Note: the PDK is modified. The flow below ran on ASAP7 with modified .lib files, in which the cells' delays, pin capacitances and power were randomly rescaled. The results are therefore not those of the original ASAP7. The other PDK files (.lef, .gds, wire RC) are unchanged.

### config.mk
export PLATFORM = asap7
export DESIGN_NAME = nibble_serial_add_ctrl
export DESIGN_NICKNAME = d
export VERILOG_FILES = /design/src/rtl/nibble_serial_add_ctrl.sv
export SDC_FILE = /design/constraint.sdc
export NUM_CORES = 1
export LEC_CHECK = 0
export BUFFER_PORTS_ARGS = -buffer_cell BUFx2_ASAP7_75t_R
export CELL_PAD_IN_SITES_DETAIL_PLACEMENT = 1
export CELL_PAD_IN_SITES_GLOBAL_PLACEMENT = 1
export CORE_UTILIZATION = 43
export CORNER = TC
export CTS_BUF_LIST = BUFx16f_ASAP7_75t_R
export CTS_CLUSTER_SIZE = 10
export DETAILED_ROUTE_END_ITERATION = 8
export PLACE_DENSITY = 0.93
export SLEW_MARGIN = 20
export SYNTH_ARGS = -nofsm -noshare
export SYNTH_HDL_FRONTEND = slang
export SYNTH_SLANG_ARGS = --single-unit
export TC_NLDM_LIB_FILES = /design/modified/asap7sc7p5t_AO_RVT_TT_nldm_211120.lib /design/modified/asap7sc7p5t_INVBUF_RVT_TT_nldm_220122.lib /design/modified/asap7sc7p5t_OA_RVT_TT_nldm_211120.lib /design/modified/asap7sc7p5t_SIMPLE_RVT_TT_nldm_211120.lib /design/modified/asap7sc7p5t_SEQ_RVT_TT_nldm_220123.lib
### constraint.sdc
# times in ps, capacitances in fF
create_clock -name clk -period 210 [get_ports clk]
set_clock_uncertainty 15 [all_clocks]
set_input_delay 10.5 -clock clk [delete_from_list [all_inputs] [get_ports clk]]
set_output_delay 10.5 -clock clk [all_outputs]
set_load 0.5 [all_outputs]
### src/rtl/nibble_serial_add_ctrl.sv
// Serial WIDTH-bit add/subtract sequencer driving one shared 4-bit adder slice, LSB nibble first.
// Optional signed saturation of the result is enabled by defining NIBBLE_ADD_SAT_EN.
module nibble_serial_add_ctrl #(
  parameter int WIDTH = 16
) (
  input  logic             clk,
  input  logic             rst,
  input  logic             in_valid,
  output logic             in_ready,
  input  logic [WIDTH-1:0] a,
  input  logic [WIDTH-1:0] b,
  input  logic             sub,
  output logic             out_valid,
  input  logic             out_ready,
  output logic [WIDTH-1:0] result,
  output logic             carry_out,
  output logic             overflow,
  output logic             busy,
  output logic [3:0]       slice_x,
  output logic [3:0]       slice_y,
  output logic             slice_cin,
  input  logic [3:0]       slice_sum,
  input  logic             slice_cout
);

  localparam int NIBBLES = WIDTH / 4;
  localparam int CW = (NIBBLES > 1) ? $clog2(NIBBLES) : 1;
  localparam logic [CW-1:0] LAST_NIB = CW'(NIBBLES - 1);

  typedef enum logic [1:0] {IDLE, RUN, DONE} state_t;

  state_t           state_reg;
  logic [WIDTH-1:0] a_reg;
  logic [WIDTH-1:0] b_reg;
  logic [CW-1:0]    cnt_reg;
  logic             carry_reg;

  logic [3:0]       a_nib [NIBBLES];
  logic [3:0]       b_nib [NIBBLES];
  logic [WIDTH-1:0] result_next;
  logic             overflow_next;

  // Nibble views of the operands and the result with the current nibble replaced by the slice sum.
  generate
    for (genvar gi = 0; gi < NIBBLES; gi++) begin : g_nib
      assign a_nib[gi] = a_reg[4*gi +: 4];
      assign b_nib[gi] = b_reg[4*gi +: 4];
      assign result_next[4*gi +: 4] = (cnt_reg == CW'(gi)) ? slice_sum : result[4*gi +: 4];
    end
  endgenerate

  // b_reg already holds the effective (possibly inverted) operand, so one rule covers add and subtract.
  assign overflow_next = (a_reg[WIDTH-1] == b_reg[WIDTH-1]) && (slice_sum[3] != a_reg[WIDTH-1]);

`ifdef NIBBLE_ADD_SAT_EN
  logic [WIDTH-1:0] sat_value;
  assign sat_value = a_reg[WIDTH-1] ? {1'b1, {(WIDTH-1){1'b0}}} : {1'b0, {(WIDTH-1){1'b1}}};
`endif

  assign in_ready  = (state_reg == IDLE) && !rst;
  assign busy      = (state_reg != IDLE);
  assign slice_x   = (state_reg == RUN) ? a_nib[cnt_reg] : 4'd0;
  assign slice_y   = (state_reg == RUN) ? b_nib[cnt_reg] : 4'd0;
  assign slice_cin = (state_reg == RUN) ? carry_reg : 1'b0;

  always_ff @(posedge clk) begin
    if (rst) begin
      state_reg <= IDLE;
      a_reg     <= '0;
      b_reg     <= '0;
      cnt_reg   <= '0;
      carry_reg <= 1'b0;
      out_valid <= 1'b0;
      result    <= '0;
      carry_out <= 1'b0;
      overflow  <= 1'b0;
    end else begin
      case (state_reg)
        IDLE: begin
          if (in_valid) begin
            a_reg     <= a;
            b_reg     <= sub ? ~b : b;
            carry_reg <= sub;
            cnt_reg   <= '0;
            state_reg <= RUN;
          end
        end
        RUN: begin
          result    <= result_next;
          carry_reg <= slice_cout;
          cnt_reg   <= cnt_reg + CW'(1);
          if (cnt_reg == LAST_NIB) begin
            cnt_reg   <= '0;
            state_reg <= DONE;
            out_valid <= 1'b1;
            carry_out <= slice_cout;
            overflow  <= overflow_next;
`ifdef NIBBLE_ADD_SAT_EN
            if (overflow_next) result <= sat_value;
`endif
          end
        end
        DONE: begin
          if (out_ready) begin
            out_valid <= 1'b0;
            state_reg <= IDLE;
          end
        end
        default: begin
          state_reg <= IDLE;
          out_valid <= 1'b0;
        end
      endcase
    end
  end

endmodule
### asap7_excerpts/config.mk
# Some lines of asap7/config.mk
# The design's config.mk overrides what is set with ?=.
export DONT_USE_CELLS          = *x1p*_ASAP7* *xp*_ASAP7*
export DONT_USE_CELLS          += SDF* ICG*
export IO_PLACER_H             ?= M4
export IO_PLACER_V             ?= M5
export PLACE_DENSITY ?= 0.60
export MIN_ROUTING_LAYER       ?= M2
export MIN_CLK_ROUTING_LAYER   ?= M4
export MAX_ROUTING_LAYER       ?= M7
### asap7_excerpts/tech.lef
# Some lines of asap7/lef/asap7_tech_1x_201209.lef
LAYER M1
  TYPE ROUTING ;
  DIRECTION VERTICAL ;
  PITCH 0.036 ;
  WIDTH 0.018 ;
END M1
LAYER M2
  TYPE ROUTING ;
  DIRECTION HORIZONTAL ;
  WIDTH 0.018 ;
  PITCH 0.045 0.036 ;
END M2
LAYER M3
  TYPE ROUTING ;
  DIRECTION VERTICAL ;
  PITCH 0.036 ;
  WIDTH 0.018 ;
END M3
LAYER M4
  TYPE ROUTING ;
  DIRECTION HORIZONTAL ;
  PITCH 0.048 ;
  WIDTH 0.024 ;
END M4
LAYER M5
  TYPE ROUTING ;
  DIRECTION VERTICAL ;
  PITCH 0.048 ;
  WIDTH 0.024 ;
END M5
LAYER M6
  TYPE ROUTING ;
  DIRECTION HORIZONTAL ;
  PITCH 0.064 ;
  WIDTH 0.032 ;
END M6
LAYER M7
  TYPE ROUTING ;
  DIRECTION VERTICAL ;
  PITCH 0.064 ;
  WIDTH 0.032 ;
  TYPE ROUTING ;
  DIRECTION VERTICAL ;
END M7
# Some lines of asap7/lef/asap7sc7p5t_28_R_1x_220121a.lef
SITE asap7sc7p5t
  CLASS CORE ;
  SIZE 0.054 BY 0.270 ;
END asap7sc7p5t
### asap7_excerpts/setRC.tcl
# Some lines of asap7/setRC.tcl
# kohm/um and fF/um, for estimates until the routed wires are extracted.
set_layer_rc -layer M2 -resistance 4.62311E-02 -capacitance 1.84542E-01
set_layer_rc -layer M3 -resistance 3.63251E-02 -capacitance 1.53955E-01
set_layer_rc -layer M4 -resistance 2.03083E-02 -capacitance 1.89434E-01
set_layer_rc -layer M5 -resistance 1.93005E-02 -capacitance 1.71593E-01
set_layer_rc -layer M6 -resistance 1.18619E-02 -capacitance 1.76146E-01
set_layer_rc -layer M7 -resistance 1.25311E-02 -capacitance 1.47030E-01
set_wire_rc -signal -resistance 3.23151E-02 -capacitance 1.73323E-01
set_wire_rc -clock -resistance 5.13971E-02 -capacitance 1.44549E-01
### asap7_excerpts/modified/cells.lib
/* Modified .lib (not the original ASAP7 values) */
/* An excerpt, not the whole library; the values are the modified ones that the flow read. It holds,
   for a selection of cell families, the type with the most instances after synthesis (run 1). Some
   cells of the worst setup path after synthesis (run 1) are included. Some of that path's arcs have
   their delay table, with only the index points near the path's slews and loads. Of an arc's
   conditions, only those that set its delay on the path are kept. Further tables are examples, with
   their first few index points only. Units and nominal conditions, the same in each file, are given
   once. Everything else is left out. */
/* /design/modified/asap7sc7p5t_AO_RVT_TT_nldm_211120.lib (modified) */
library (asap7sc7p5t_AO_RVT_TT_nldm_211120) {
  delay_model : table_lookup;
  capacitive_load_unit (1,ff);
  leakage_power_unit : "1pW";
  time_unit : "1ps";
  voltage_unit : "1V";
  nom_voltage : 0.7;
  lu_table_template (delay_template_7x7_x1) {
    variable_1 : input_net_transition;
    variable_2 : total_output_net_capacitance;
  }
  cell (AO21x1_ASAP7_75t_R) {
    area : 0.08748;
    leakage_power () {
      value : 67.9465;
    }
    pin (Y) {
      direction : output;
      function : "(A1 * A2) + (B)";
      timing () {
        related_pin : "A1";
        timing_sense : positive_unate;
        timing_type : combinational;
        cell_rise (delay_template_7x7_x1) {
          index_1 ("5, 10, 20");
          index_2 ("0.72, 1.44, 2.88");
          values ( \
            "14.3042, 17.1118, 22.2134", \
            "15.2547, 18.0609, 23.1578", \
            "17.0006, 19.8098, 24.9171" \
          );
        }
      }
    }
    pin (A1) {
      direction : input;
      capacitance : 0.467061;
      rise_capacitance : 0.467061;
      fall_capacitance : 0.459882;
    }
    pin (A2) {
      direction : input;
      capacitance : 0.478817;
      rise_capacitance : 0.478817;
      fall_capacitance : 0.478472;
    }
    pin (B) {
      direction : input;
      capacitance : 0.479419;
      rise_capacitance : 0.474188;
      fall_capacitance : 0.479419;
    }
  }
}
/* /design/modified/asap7sc7p5t_INVBUF_RVT_TT_nldm_220122.lib (modified) */
library (asap7sc7p5t_INVBUF_RVT_TT_nldm_211120) {
  lu_table_template (delay_template_7x7_x1) {
    variable_1 : input_net_transition;
    variable_2 : total_output_net_capacitance;
  }
  cell (BUFx2_ASAP7_75t_R) {
    area : 0.0729;
    leakage_power () {
      value : 94.1339;
    }
    pin (Y) {
      direction : output;
      function : "A";
    }
    pin (A) {
      direction : input;
      capacitance : 0.528936;
      rise_capacitance : 0.528936;
      fall_capacitance : 0.528888;
    }
  }
  cell (BUFx3_ASAP7_75t_R) {
    area : 0.08748;
    pin (Y) {
      direction : output;
      function : "A";
      timing () {
        related_pin : "A";
        timing_sense : positive_unate;
        timing_type : combinational;
        cell_fall (delay_template_7x7_x1) {
          index_1 ("10, 20");
          index_2 ("5.76, 11.52, 23.04");
          values ( \
            "14.5942, 18.5977, 26.2162", \
            "16.7837, 20.6857, 28.2971" \
          );
        }
      }
    }
    pin (A) {
      direction : input;
      capacitance : 0.623294;
      rise_capacitance : 0.623294;
      fall_capacitance : 0.62327;
    }
  }
  cell (INVx1_ASAP7_75t_R) {
    area : 0.04374;
    leakage_power () {
      value : 44.5082;
    }
    pin (Y) {
      direction : output;
      function : "!A";
    }
    pin (A) {
      direction : input;
      capacitance : 0.731515;
      rise_capacitance : 0.731515;
      fall_capacitance : 0.731183;
    }
  }
  cell (INVx2_ASAP7_75t_R) {
    area : 0.05832;
    pin (Y) {
      direction : output;
      function : "!A";
      timing () {
        related_pin : "A";
        timing_sense : negative_unate;
        timing_type : combinational;
        cell_fall (delay_template_7x7_x1) {
          index_1 ("40, 80, 160");
          index_2 ("1.44, 2.88, 5.76");
          values ( \
            "7.81188, 10.7103, 15.0235", \
            "10.1924, 14.2018, 20.2371", \
            "13.1396, 18.6851, 26.913" \
          );
        }
      }
    }
    pin (A) {
      direction : input;
      capacitance : 1.40752;
      rise_capacitance : 1.40752;
      fall_capacitance : 1.4061;
    }
  }
}
/* /design/modified/asap7sc7p5t_OA_RVT_TT_nldm_211120.lib (modified) */
library (asap7sc7p5t_OA_RVT_TT_nldm_211120) {
  lu_table_template (delay_template_7x7_x1) {
    variable_1 : input_net_transition;
    variable_2 : total_output_net_capacitance;
  }
  power_lut_template (power_template_7x7_x1) {
    variable_1 : input_transition_time;
    variable_2 : total_output_net_capacitance;
  }
  cell (OA211x2_ASAP7_75t_R) {
    area : 0.11664;
    leakage_power () {
      value : 144.186;
    }
    pin (Y) {
      direction : output;
      function : "(A1 * B * C) + (A2 * B * C)";
      timing () {
        related_pin : "C";
        timing_sense : positive_unate;
        timing_type : combinational;
        when : "(A1 * A2 * B)";
        cell_fall (delay_template_7x7_x1) {
          index_1 ("10, 20");
          index_2 ("1.44, 2.88");
          values ( \
            "22.4158, 24.7813", \
            "24.4203, 26.7833" \
          );
        }
      }
      internal_power () {
        related_pin : "C";
        when : "(!A1 * A2 * B)";
        rise_power (power_template_7x7_x1) {
          index_1 ("5, 10");
          index_2 ("1.44, 2.88");
          values ( \
            "0.16603, 0.171484", \
            "0.164291, 0.169868" \
          );
        }
      }
    }
    pin (A1) {
      direction : input;
      capacitance : 0.536901;
      rise_capacitance : 0.531435;
      fall_capacitance : 0.536901;
    }
    pin (A2) {
      direction : input;
      capacitance : 0.568599;
      rise_capacitance : 0.568316;
      fall_capacitance : 0.568599;
    }
    pin (B) {
      direction : input;
      capacitance : 0.433193;
      rise_capacitance : 0.433193;
      fall_capacitance : 0.426304;
    }
    pin (C) {
      direction : input;
      capacitance : 0.444899;
      rise_capacitance : 0.444899;
      fall_capacitance : 0.435442;
    }
  }
}
/* /design/modified/asap7sc7p5t_SIMPLE_RVT_TT_nldm_211120.lib (modified) */
library (asap7sc7p5t_SIMPLE_RVT_TT_nldm_211120) {
  lu_table_template (delay_template_7x7_x1) {
    variable_1 : input_net_transition;
    variable_2 : total_output_net_capacitance;
  }
  power_lut_template (power_template_7x7_x1) {
    variable_1 : input_transition_time;
    variable_2 : total_output_net_capacitance;
  }
  cell (AND3x1_ASAP7_75t_R) {
    area : 0.08748;
    leakage_power () {
      value : 90.684;
    }
    pin (Y) {
      direction : output;
      function : "(A * B * C)";
      timing () {
        related_pin : "A";
        timing_sense : positive_unate;
        timing_type : combinational;
        cell_rise (delay_template_7x7_x1) {
          index_1 ("5, 10, 20");
          index_2 ("0.72, 1.44");
          values ( \
            "20.1509, 23.6308", \
            "21.3431, 24.8664", \
            "23.9799, 27.4019" \
          );
        }
      }
    }
    pin (A) {
      direction : input;
      capacitance : 0.684116;
      rise_capacitance : 0.683358;
      fall_capacitance : 0.684116;
    }
    pin (B) {
      direction : input;
      capacitance : 0.641497;
      rise_capacitance : 0.641497;
      fall_capacitance : 0.627677;
    }
    pin (C) {
      direction : input;
      capacitance : 0.640656;
      rise_capacitance : 0.640656;
      fall_capacitance : 0.625561;
    }
  }
  cell (NAND2x1_ASAP7_75t_R) {
    area : 0.08748;
    leakage_power () {
      value : 86.6737;
    }
    pin (Y) {
      direction : output;
      function : "(!A) + (!B)";
      timing () {
        related_pin : "A";
        timing_sense : negative_unate;
        timing_type : combinational;
        cell_rise (delay_template_7x7_x1) {
          index_1 ("5, 10");
          index_2 ("0.72, 1.44");
          values ( \
            "6.64134, 8.53843", \
            "7.7392, 9.69856" \
          );
        }
      }
      internal_power () {
        related_pin : "B";
        rise_power (power_template_7x7_x1) {
          index_1 ("5, 10, 20");
          index_2 ("0.72, 1.44");
          values ( \
            "0.116337, 0.120965", \
            "0.11176, 0.115386", \
            "0.107233, 0.109991" \
          );
        }
      }
    }
    pin (A) {
      direction : input;
      capacitance : 1.0595;
      rise_capacitance : 1.0595;
      fall_capacitance : 1.02075;
    }
    pin (B) {
      direction : input;
      capacitance : 1.05965;
      rise_capacitance : 1.05806;
      fall_capacitance : 1.05965;
    }
  }
  cell (NOR2x1_ASAP7_75t_R) {
    area : 0.08748;
    leakage_power () {
      value : 65.6502;
    }
    pin (Y) {
      direction : output;
      function : "(!A * !B)";
    }
    pin (A) {
      direction : input;
      capacitance : 1.24169;
      rise_capacitance : 1.19504;
      fall_capacitance : 1.24169;
    }
    pin (B) {
      direction : input;
      capacitance : 1.2613;
      rise_capacitance : 1.2613;
      fall_capacitance : 1.25824;
    }
  }
  cell (NOR2x2_ASAP7_75t_R) {
    area : 0.1458;
    pin (Y) {
      direction : output;
      function : "(!A * !B)";
      timing () {
        related_pin : "B";
        timing_sense : negative_unate;
        timing_type : combinational;
        cell_rise (delay_template_7x7_x1) {
          index_1 ("5, 10, 20");
          index_2 ("1.44, 2.88");
          values ( \
            "7.9286, 10.6882", \
            "9.39641, 12.2297", \
            "11.8068, 15.2095" \
          );
        }
      }
    }
    pin (A) {
      direction : input;
      capacitance : 2.39418;
      rise_capacitance : 2.30967;
      fall_capacitance : 2.39418;
    }
    pin (B) {
      direction : input;
      capacitance : 2.54303;
      rise_capacitance : 2.54303;
      fall_capacitance : 2.53396;
    }
  }
  cell (OR3x1_ASAP7_75t_R) {
    area : 0.08748;
    leakage_power () {
      value : 52.3568;
    }
    pin (Y) {
      direction : output;
      function : "(A) + (B) + (C)";
    }
    pin (A) {
      direction : input;
      capacitance : 0.526443;
      rise_capacitance : 0.526443;
      fall_capacitance : 0.524577;
    }
    pin (B) {
      direction : input;
      capacitance : 0.492225;
      rise_capacitance : 0.482151;
      fall_capacitance : 0.492225;
    }
    pin (C) {
      direction : input;
      capacitance : 0.49248;
      rise_capacitance : 0.481466;
      fall_capacitance : 0.49248;
    }
  }
  cell (OR4x1_ASAP7_75t_R) {
    area : 0.10206;
    pin (Y) {
      direction : output;
      function : "(A) + (B) + (C) + (D)";
      timing () {
        related_pin : "C";
        timing_sense : positive_unate;
        timing_type : combinational;
        cell_fall (delay_template_7x7_x1) {
          index_1 ("5, 10, 20");
          index_2 ("0.72, 1.44, 2.88");
          values ( \
            "28.059, 31.2289, 36.3894", \
            "28.8772, 32.0524, 37.2057", \
            "30.4541, 33.6411, 38.7804" \
          );
        }
      }
    }
    pin (A) {
      direction : input;
      capacitance : 0.530596;
      rise_capacitance : 0.530596;
      fall_capacitance : 0.527323;
    }
    pin (B) {
      direction : input;
      capacitance : 0.491151;
      rise_capacitance : 0.481556;
      fall_capacitance : 0.491151;
    }
    pin (C) {
      direction : input;
      capacitance : 0.487522;
      rise_capacitance : 0.477956;
      fall_capacitance : 0.487522;
    }
    pin (D) {
      direction : input;
      capacitance : 0.504836;
      rise_capacitance : 0.493765;
      fall_capacitance : 0.504836;
    }
  }
  cell (XOR2x2_ASAP7_75t_R) {
    area : 0.16038;
    leakage_power () {
      value : 189.043;
    }
    pin (Y) {
      direction : output;
      function : "(A * !B) + (!A * B)";
      timing () {
        related_pin : "A";
        timing_sense : positive_unate;
        timing_type : combinational;
        when : "!B";
        cell_rise (delay_template_7x7_x1) {
          index_1 ("5, 10");
          index_2 ("1.44, 2.88");
          values ( \
            "15.0063, 17.5513", \
            "15.7921, 18.3354" \
          );
        }
      }
    }
    pin (A) {
      direction : input;
      capacitance : 0.837962;
      rise_capacitance : 0.763624;
      fall_capacitance : 0.837962;
    }
    pin (B) {
      direction : input;
      capacitance : 0.884548;
      rise_capacitance : 0.884548;
      fall_capacitance : 0.877547;
    }
  }
}
/* /design/modified/asap7sc7p5t_SEQ_RVT_TT_nldm_220123.lib (modified) */
library (asap7sc7p5t_SEQ_RVT_TT_nldm_220123) {
  lu_table_template (delay_template_7x7) {
    variable_1 : input_net_transition;
    variable_2 : total_output_net_capacitance;
  }
  power_lut_template (passive_power_template_7x1) {
    variable_1 : input_transition_time;
  }
  cell (DFFHQNx1_ASAP7_75t_R) {
    area : 0.2916;
    leakage_power () {
      value : 121.761;
    }
    pin (QN) {
      direction : output;
      function : "IQN";
      timing () {
        related_pin : "CLK";
        timing_sense : non_unate;
        timing_type : rising_edge;
        cell_rise (delay_template_7x7) {
          index_1 ("5, 10, 20");
          index_2 ("2.88, 5.76, 11.52, 23.04");
          values ( \
            "48.3529, 59.132, 78.2761, 115.254", \
            "49.7565, 60.5342, 79.6784, 116.653", \
            "52.3961, 63.1747, 82.3187, 119.297" \
          );
        }
      }
    }
    pin (CLK) {
      direction : input;
      capacitance : 0.422515;
      rise_capacitance : 0.422276;
      fall_capacitance : 0.422515;
      internal_power () {
        when : "(!D * !QN)";
        fall_power (passive_power_template_7x1) {
          index_1 ("5, 10, 20");
          values ( \
            "0.424639, 0.4221, 0.417734" \
          );
        }
      }
    }
    pin (D) {
      direction : input;
      capacitance : 0.497352;
      rise_capacitance : 0.497352;
      fall_capacitance : 0.494578;
    }
    ff (IQN,IQNN) {
      clocked_on : "CLK";
      next_state : "!D";
    }
  }
}
Results with the modified .lib:
# The excerpt's cells in the synthesized netlist (run 1)
synth_cell_usage:
  columns: ["cell", "count", "total_area_um2"]
  rows:
  - ["OA211x2", 69, 8.048]
  - ["NAND2x1", 67, 5.861]
  - ["DFFHQNx1", 56, 16.330]
  - ["INVx1", 41, 1.793]
  - ["BUFx2", 18, 1.312]
  - ["XOR2x2", 16, 2.566]
  - ["OR3x1", 4, 0.350]
  - ["OR4x1", 3, 0.306]
  - ["AND3x1", 3, 0.262]
  - ["AO21x1", 2, 0.175]
  - ["BUFx3", 2, 0.175]
  - ["NOR2x1", 2, 0.175]
  - ["NOR2x2", 1, 0.146]
  - ["INVx2", 1, 0.058]
  - ["types not in the excerpt (9)", 23, 2.712]
  - ["all cells", 308, 40.270]

# Cell delays on the worst setup path before layout (run 1)
# OpenSTA, ideal clock, no wires.
synth_launch:
  path_kind: "reg-to-reg"
  launch_clock_arrival_ps: 0.0
synth_path_arcs:
  columns: ["cell", "pins", "edges", "input_slew_ps", "fanout", "load_cap_fF", "arc_delay_ps", "out_arrival_ps"]
  rows:
  - ["DFFHQNx1", "CLK -> QN", "rise -> rise", 0.0, 6, 5.82, 57.9, 57.9]
  - ["INVx2", "A -> Y", "rise -> fall", 49.6, 6, 3.01, 11.8, 69.7]
  - ["OR4x1", "C -> Y", "fall -> fall", 13.1, 1, 0.62, 28.9, 98.6]
  - ["BUFx3", "A -> Y", "fall -> fall", 10.6, 9, 6.95, 15.5, 114.2]
  - ["OA211x2", "C -> Y", "fall -> fall", 12.0, 1, 2.53, 24.6, 138.8]
  - ["NOR2x2", "B -> Y", "fall -> rise", 11.2, 1, 0.50, 7.8, 146.6]
synth_path_end:
  arrival_ps: 146.6
  t_required_ps: 181.8
  slack_ps: 35.2

Results with the modified .lib:
==> run metrics, run 1 <==
total power 0.000648 W; Tmin final 200 ps; post-DR vias/cell 6.17; #FFs+latches synth 56; critical path capture point type output pin; worst skew pair latency 25 ps; CTS tree built; total wire length 853 µm; Seq/Total Area, Yosys 0.406; Peak Freq 4990 MHz; syn avg cell area 0.131 µm²; Die ar. 136 µm²; Min-Delay Path Class input pin to register; largest net degree at the start of global routing 50; Cell Area, Placed 45.9 µm²; GRT M3 Usage 0.166; worst slew pin tran 85.7 ps; CP cell instances INVx1 -> AND2x2 -> OA21x2 -> BUFx2; root buffer cell BUFx16f; M4 usage in global routing 0.0281; run status finished, final reports clean; Initial DRT Pass Iterations 4; post-route ant nets 0; Simple-Gate Fraction of Synth Area 0.189; htree depth 2; CP Data Arrival Time 175 ps; share of cells above drive strength 1 0.556; leakage power 32.9 nW; Design Area, Final 50.8 µm²; DRC errors left 0; CP Max Fanout 9; cts bufs inserted 5; Tcrit/Tclk final 0.954; wire per inst 1.77 µm; CP top delay family flip-flops; RSZ-0062 raised after global routing no; # rows 35; synthesized-area fraction occupied by adder cells 0; Routability Congestion 0.562; placed cell count 430; die width 11.7 µm; Longest Clk Path Bufs 2; Compound-Gate Fraction of Synth Area 0.237; setup violators final 0; global route hottest layer M3; Layout Cells excl Fill 482; clock slew at reported path FFs 8 ps; Post-Syn Area 40.3 µm²; synth unique cells 23; largest cells by area after synthesis DFFHQNx1, OA211x2, NAND2x1; gate count after technology mapping 308; I/O Buffers 71; Core ar. 90.8 µm²; Crit Path Class register to output pin; Worst Setup Start Kind register; first-pass GRT wire length 1390 µm; initial DRC count 93; max incr delay on CP 62 ps; Overall Global Routing Usage 0.0773; PD cells 12800 nW/µm²; Setup Fix Bufs, Post-CTS 0; top-area cell type share of the netlist area 0.406; worst hold slack 0.309 ps; Req. time, crit path 185 ps; # diodes 0; xor-xnor portion of the synthesized cell area 0.0637; Syn. warnings 1; Ports 72; Area Growth Syn to Fin 26.2%; vias after detailed routing 2976; dpl hpwl 582 µm; most frequent cells in the layout BUFx2, OA211x2, NAND2x1; GRT overflow 0; Die Ht 11.7 µm; max_slew headroom 0.732; clock sink total 56; most common cell after layout, fill and taps aside BUFx2; maximum VDD drop 4.24 mV; vias in the first global route 3033; setup tns final 0 ps; Worst path slowest cell DFFHQNx1; fillers 671; nets 453; largest family of logic cells by synthesized area compound AO/OA/AOI/OAI gates; Synth area leader DFFHQNx1; Max Cap Viol 0; final hold viol count 0; M2 global-route usage 0.158; Slew Viols, Final 0; syn_nets 350; Initial Util 0.443; Worst Path Buf+Inv 2
## logic make-up (layout without fill, tap and decap cells)
kind of cell,after synthesis,after routing
compound gates,83,83
simple gates,85,85
flops,56,56
buf+inv,68,172
xor+xnor,16,16
## worst paths after layout
path | startpoint | end | slack (ps) | cells past startpoint
max reg2reg | state_reg[0] | a_reg[10] | 12 | 5
min reg2reg | out_valid | out_valid | 32 | 1
min | slice_sum[2] | result[14] | 0.3 | 3
max | state_reg[0] | slice_y[3] | 10 | 4
## layer usage
metal / routed length, µm / part of all wire
M7: 0 / 0
M6: 0 / 0
M5: 32 / 0.038
M4: 56 / 0.066
M3: 430 / 0.50
M2: 334 / 0.39
## Yosys cell counts, drive strengths merged
| cell type | count |
|---|---|
| AOI211 | 1 |
| AO21 | 2 |
| NAND2 | 68 |
| AOI21 | 1 |
| BUF | 26 |
| OR2 | 3 |
| OR4 | 3 |
| XOR2 | 16 |
| AND2 | 1 |
| INV | 42 |
| DFFHQN | 56 |
| NOR2 | 3 |
| AND3 | 3 |
| OR3 | 4 |
| OA211 | 69 |
| OA21 | 10 |
## through the flow
step                setup WS, ps  utilization
CTS                         11.6        0.559
global placement            32.0        0.505
detailed placement          29.2        0.505
floorplan                   35.2            -
finish                      9.64        0.560
global route                5.37        0.560
## final cells by class
| cell class | count | area [µm²] | area share |
|---|---|---|---|
| multi-input combinational | 184 | 19.7 | 0.388 |
| sequential | 56 | 16.3 | 0.321 |
| tap | 70 | 2.04 | 0.0402 |
| clock inverter | 3 | 0.131 | 0.00258 |
| clock buffer | 5 | 1.60 | 0.0316 |
| timing repair buffer | 122 | 9.17 | 0.180 |
| inverter | 42 | 1.85 | 0.0364 |
## where the power goes
part / internal (W) / total (W) / switching (W)
registers: 0.000258 / 0.000276 / 0.0000189
clock network: 0.000133 / 0.000239 / 0.000106
logic: 0.0000699 / 0.000133 / 0.0000629
## worst min-delay path, stage by stage
cell     delay (ps)
BUFx2             9
BUFx2            12
OA211x2          17
## timing repair
action / 4_1_cts / 5_1_grt
hold endpoints to repair: 36 / 4
resized for setup: 0 / 0
hold buffers: 43 / 1
No activity file was read; power rests on OpenSTA's default activity.
==> run 2: changes to the inputs <==
--- a/config.mk
+++ b/config.mk
@@ -6,14 +6,17 @@
 export NUM_CORES = 1
 export LEC_CHECK = 0
 export BUFFER_PORTS_ARGS = -buffer_cell BUFx2_ASAP7_75t_R
+export CAP_MARGIN = 20
 export CELL_PAD_IN_SITES_DETAIL_PLACEMENT = 1
 export CELL_PAD_IN_SITES_GLOBAL_PLACEMENT = 1
+export CORE_MARGIN = 1
 export CORE_UTILIZATION = 43
 export CORNER = TC
 export CTS_BUF_LIST = BUFx16f_ASAP7_75t_R
 export CTS_CLUSTER_SIZE = 10
 export DETAILED_ROUTE_END_ITERATION = 8
 export PLACE_DENSITY = 0.93
+export RECOVER_POWER = 100
 export SLEW_MARGIN = 20
 export SYNTH_ARGS = -nofsm -noshare
 export SYNTH_HDL_FRONTEND = slang
Results with the modified .lib:
==> run metrics, run 2 (synthesis gave the netlist of run 1 again) <==
Longest Clk Path Bufs 2 (unchanged); worst hold start slice_sum[2]; CP cell instances INVx1 -> AND2x2 -> OA21x2 -> BUFx2; I/O Buffers 71 (unchanged); worst slew pin tran 85.9 ps (+0.241 ps); CP Data Arrival Time 176 ps (about the same); final worst setup slack 8.96 ps (-0.680 ps); PD cells 12800 nW/µm² (about the same); largest net degree at the start of global routing 50 (unchanged); Area Growth Syn to Fin 26.1% (about the same); Tmin final 201 ps (+0.680 ps); dpl hpwl 582 µm (unchanged); root buffer cell BUFx16f; Die Ht 11.7 µm (unchanged); Core ar. 90.8 µm² (unchanged); most common cell after layout, fill and taps aside BUFx2; DRT M2 WL 332 µm (-0.60%); Worst path slowest cell DFFHQNx1; CTS tree built; Worst Path Buf+Inv 2 (unchanged); nets 453 (unchanged); Initial Util 0.443 (unchanged); worst skew pair latency 25 ps (about the same); Max Cap Viol 0 (unchanged); CP top delay family flip-flops; max incr delay on CP 63 ps (about the same); Internal 0.000460 W (about the same); critical path capture point type output pin; post-DR vias/cell 6.19 (+0.27%); Worst Setup Start Kind register; # rows 35 (unchanged); GRT overflow 0 (unchanged); share of cells above drive strength 1 0.553 (-0.00243); vias after detailed routing 2984 (+0.27%); clock slew at reported path FFs 8 ps (about the same); DR WL M4 56 µm (unchanged); most frequent cells in the layout BUFx2, OA211x2, NAND2x1; Setup Fix Bufs, Post-CTS 0 (unchanged); leakage power 32.8 nW (-0.34%); final hold viol count 0 (unchanged); Req. time, crit path 185 ps (about the same); first-pass GRT wire length 1390 µm (unchanged); initial DRC count 93 (unchanged); Peak Freq 4970 MHz (-0.34%); CP Max Fanout 9 (unchanged); Routability Congestion 0.562 (unchanged); Slew Viols, Final 0 (unchanged); Post-Place Setup Slack 29.2 ps (unchanged); setup violators final 0 (unchanged); setup tns final 0 ps (unchanged); Die ar. 136 µm² (unchanged); post-route ant nets 0 (unchanged); vias in the first global route 3033 (unchanged); cts bufs inserted 5 (unchanged); NetSw 0.000187 W (about the same); switch share 0.289 (about the same); RSZ-0062 raised after global routing no; Initial DRT Pass Iterations 4 (unchanged); Crit Path Class register to output pin; M3 routed WL 431 µm (+0.23%); Tcrit/Tclk final 0.957 (+0.00324); sequential share of power 0.427 (about the same); Min-Delay Path Class input pin to register; max_slew headroom 0.732 (-0.000753); die width 11.7 µm (unchanged); Overall Global Routing Usage 0.0773 (unchanged); maximum VDD drop 4.24 mV (about the same); total wire length 853 µm (unchanged); Ports 72 (unchanged); Clock power frac 0.368 (about the same); wire per inst 1.77 µm (unchanged); post-CTS sizing 0 (unchanged); Critical R2R Launch state_reg[0]; clock sink total 56 (unchanged); DRC errors left 0 (unchanged); Worst setup startpoint state_reg[0]; # diodes 0 (unchanged); run status finished, final reports clean; htree depth 2 (unchanged); Combinational Power Share 0.205 (about the same)
==> run 2: cell types whose count changed in the layout (fill, tap and decap cells not counted) <==
cell	before	now
BUFx2	115	117
BUFx3	5	3
INVx1	44	45
INVx2	1	0
==> run 2: worst min-delay path: stages <==
cell and delay, ps:
BUFx2 9, BUFx2 12, OA211x2 17
==> run 2: final timing paths <==
path                              endpoint  slack [ps]  cells after the start
worst max-delay path            slice_y[3]           9                      4
worst min-delay path            result[14]         0.3                      3
worst max register to register   a_reg[10]          12                      5
worst min register to register   out_valid          32                      1
==> run 2: metal layers <==
layer | GRT usage | vias up | part of all wire
M7 | 0 | - | 0
M6 | 0 | 0 | 0
M5 | 0.0217 | 0 | 0.038
M4 | 0.0281 | 35 | 0.066
M3 | 0.166 | 115 | 0.51
M2 | 0.158 | 1607 | 0.39
M1 | - | 1227 | -
==> run 2: metrics by stage <==
stage | total power (W) | instances | utilization | cell area (µm²) | hold WS (ps)
floorplan | 0.000373 | 308 | - | 40.3 | 3.70
CTS | 0.000651 | 481 | 0.559 | 50.8 | 0.251
global placement | 0.000399 | 430 | 0.505 | 45.9 | 9.77
finish | 0.000648 | 482 | 0.559 | 50.8 | 0.271
detailed placement | 0.000401 | 430 | 0.505 | 45.9 | 10.7
global route | 0.000667 | 482 | 0.559 | 50.8 | 0.824
==> run 2: timing repair <==
action,CTS,global route
hold endpoints to repair,36,4
setup endpoints to repair,0,0
hold buffers,43,1
==> run 2: area by class of cell <==
class                      instances  area [µm²]
fill                             669        40.1
multi-input combinational        184        19.7
sequential                        56        16.3
timing repair buffer             122        9.14
tap                               70        2.04
inverter                          42        1.84
clock buffer                       5        1.60
clock inverter                     3       0.131
==> run 2: power groups by stage <==
stage / Clock [W] / Combinational [W] / Sequential (W)
after global placement: 0 / 0.000119 / 0.000280
after CTS: 0.000241 / 0.000133 / 0.000277
after floorplan: 0 / 0.0000952 / 0.000278
after global routing: 0.000248 / 0.000141 / 0.000278
final: 0.000239 / 0.000133 / 0.000277
after detailed placement: 0 / 0.000121 / 0.000280
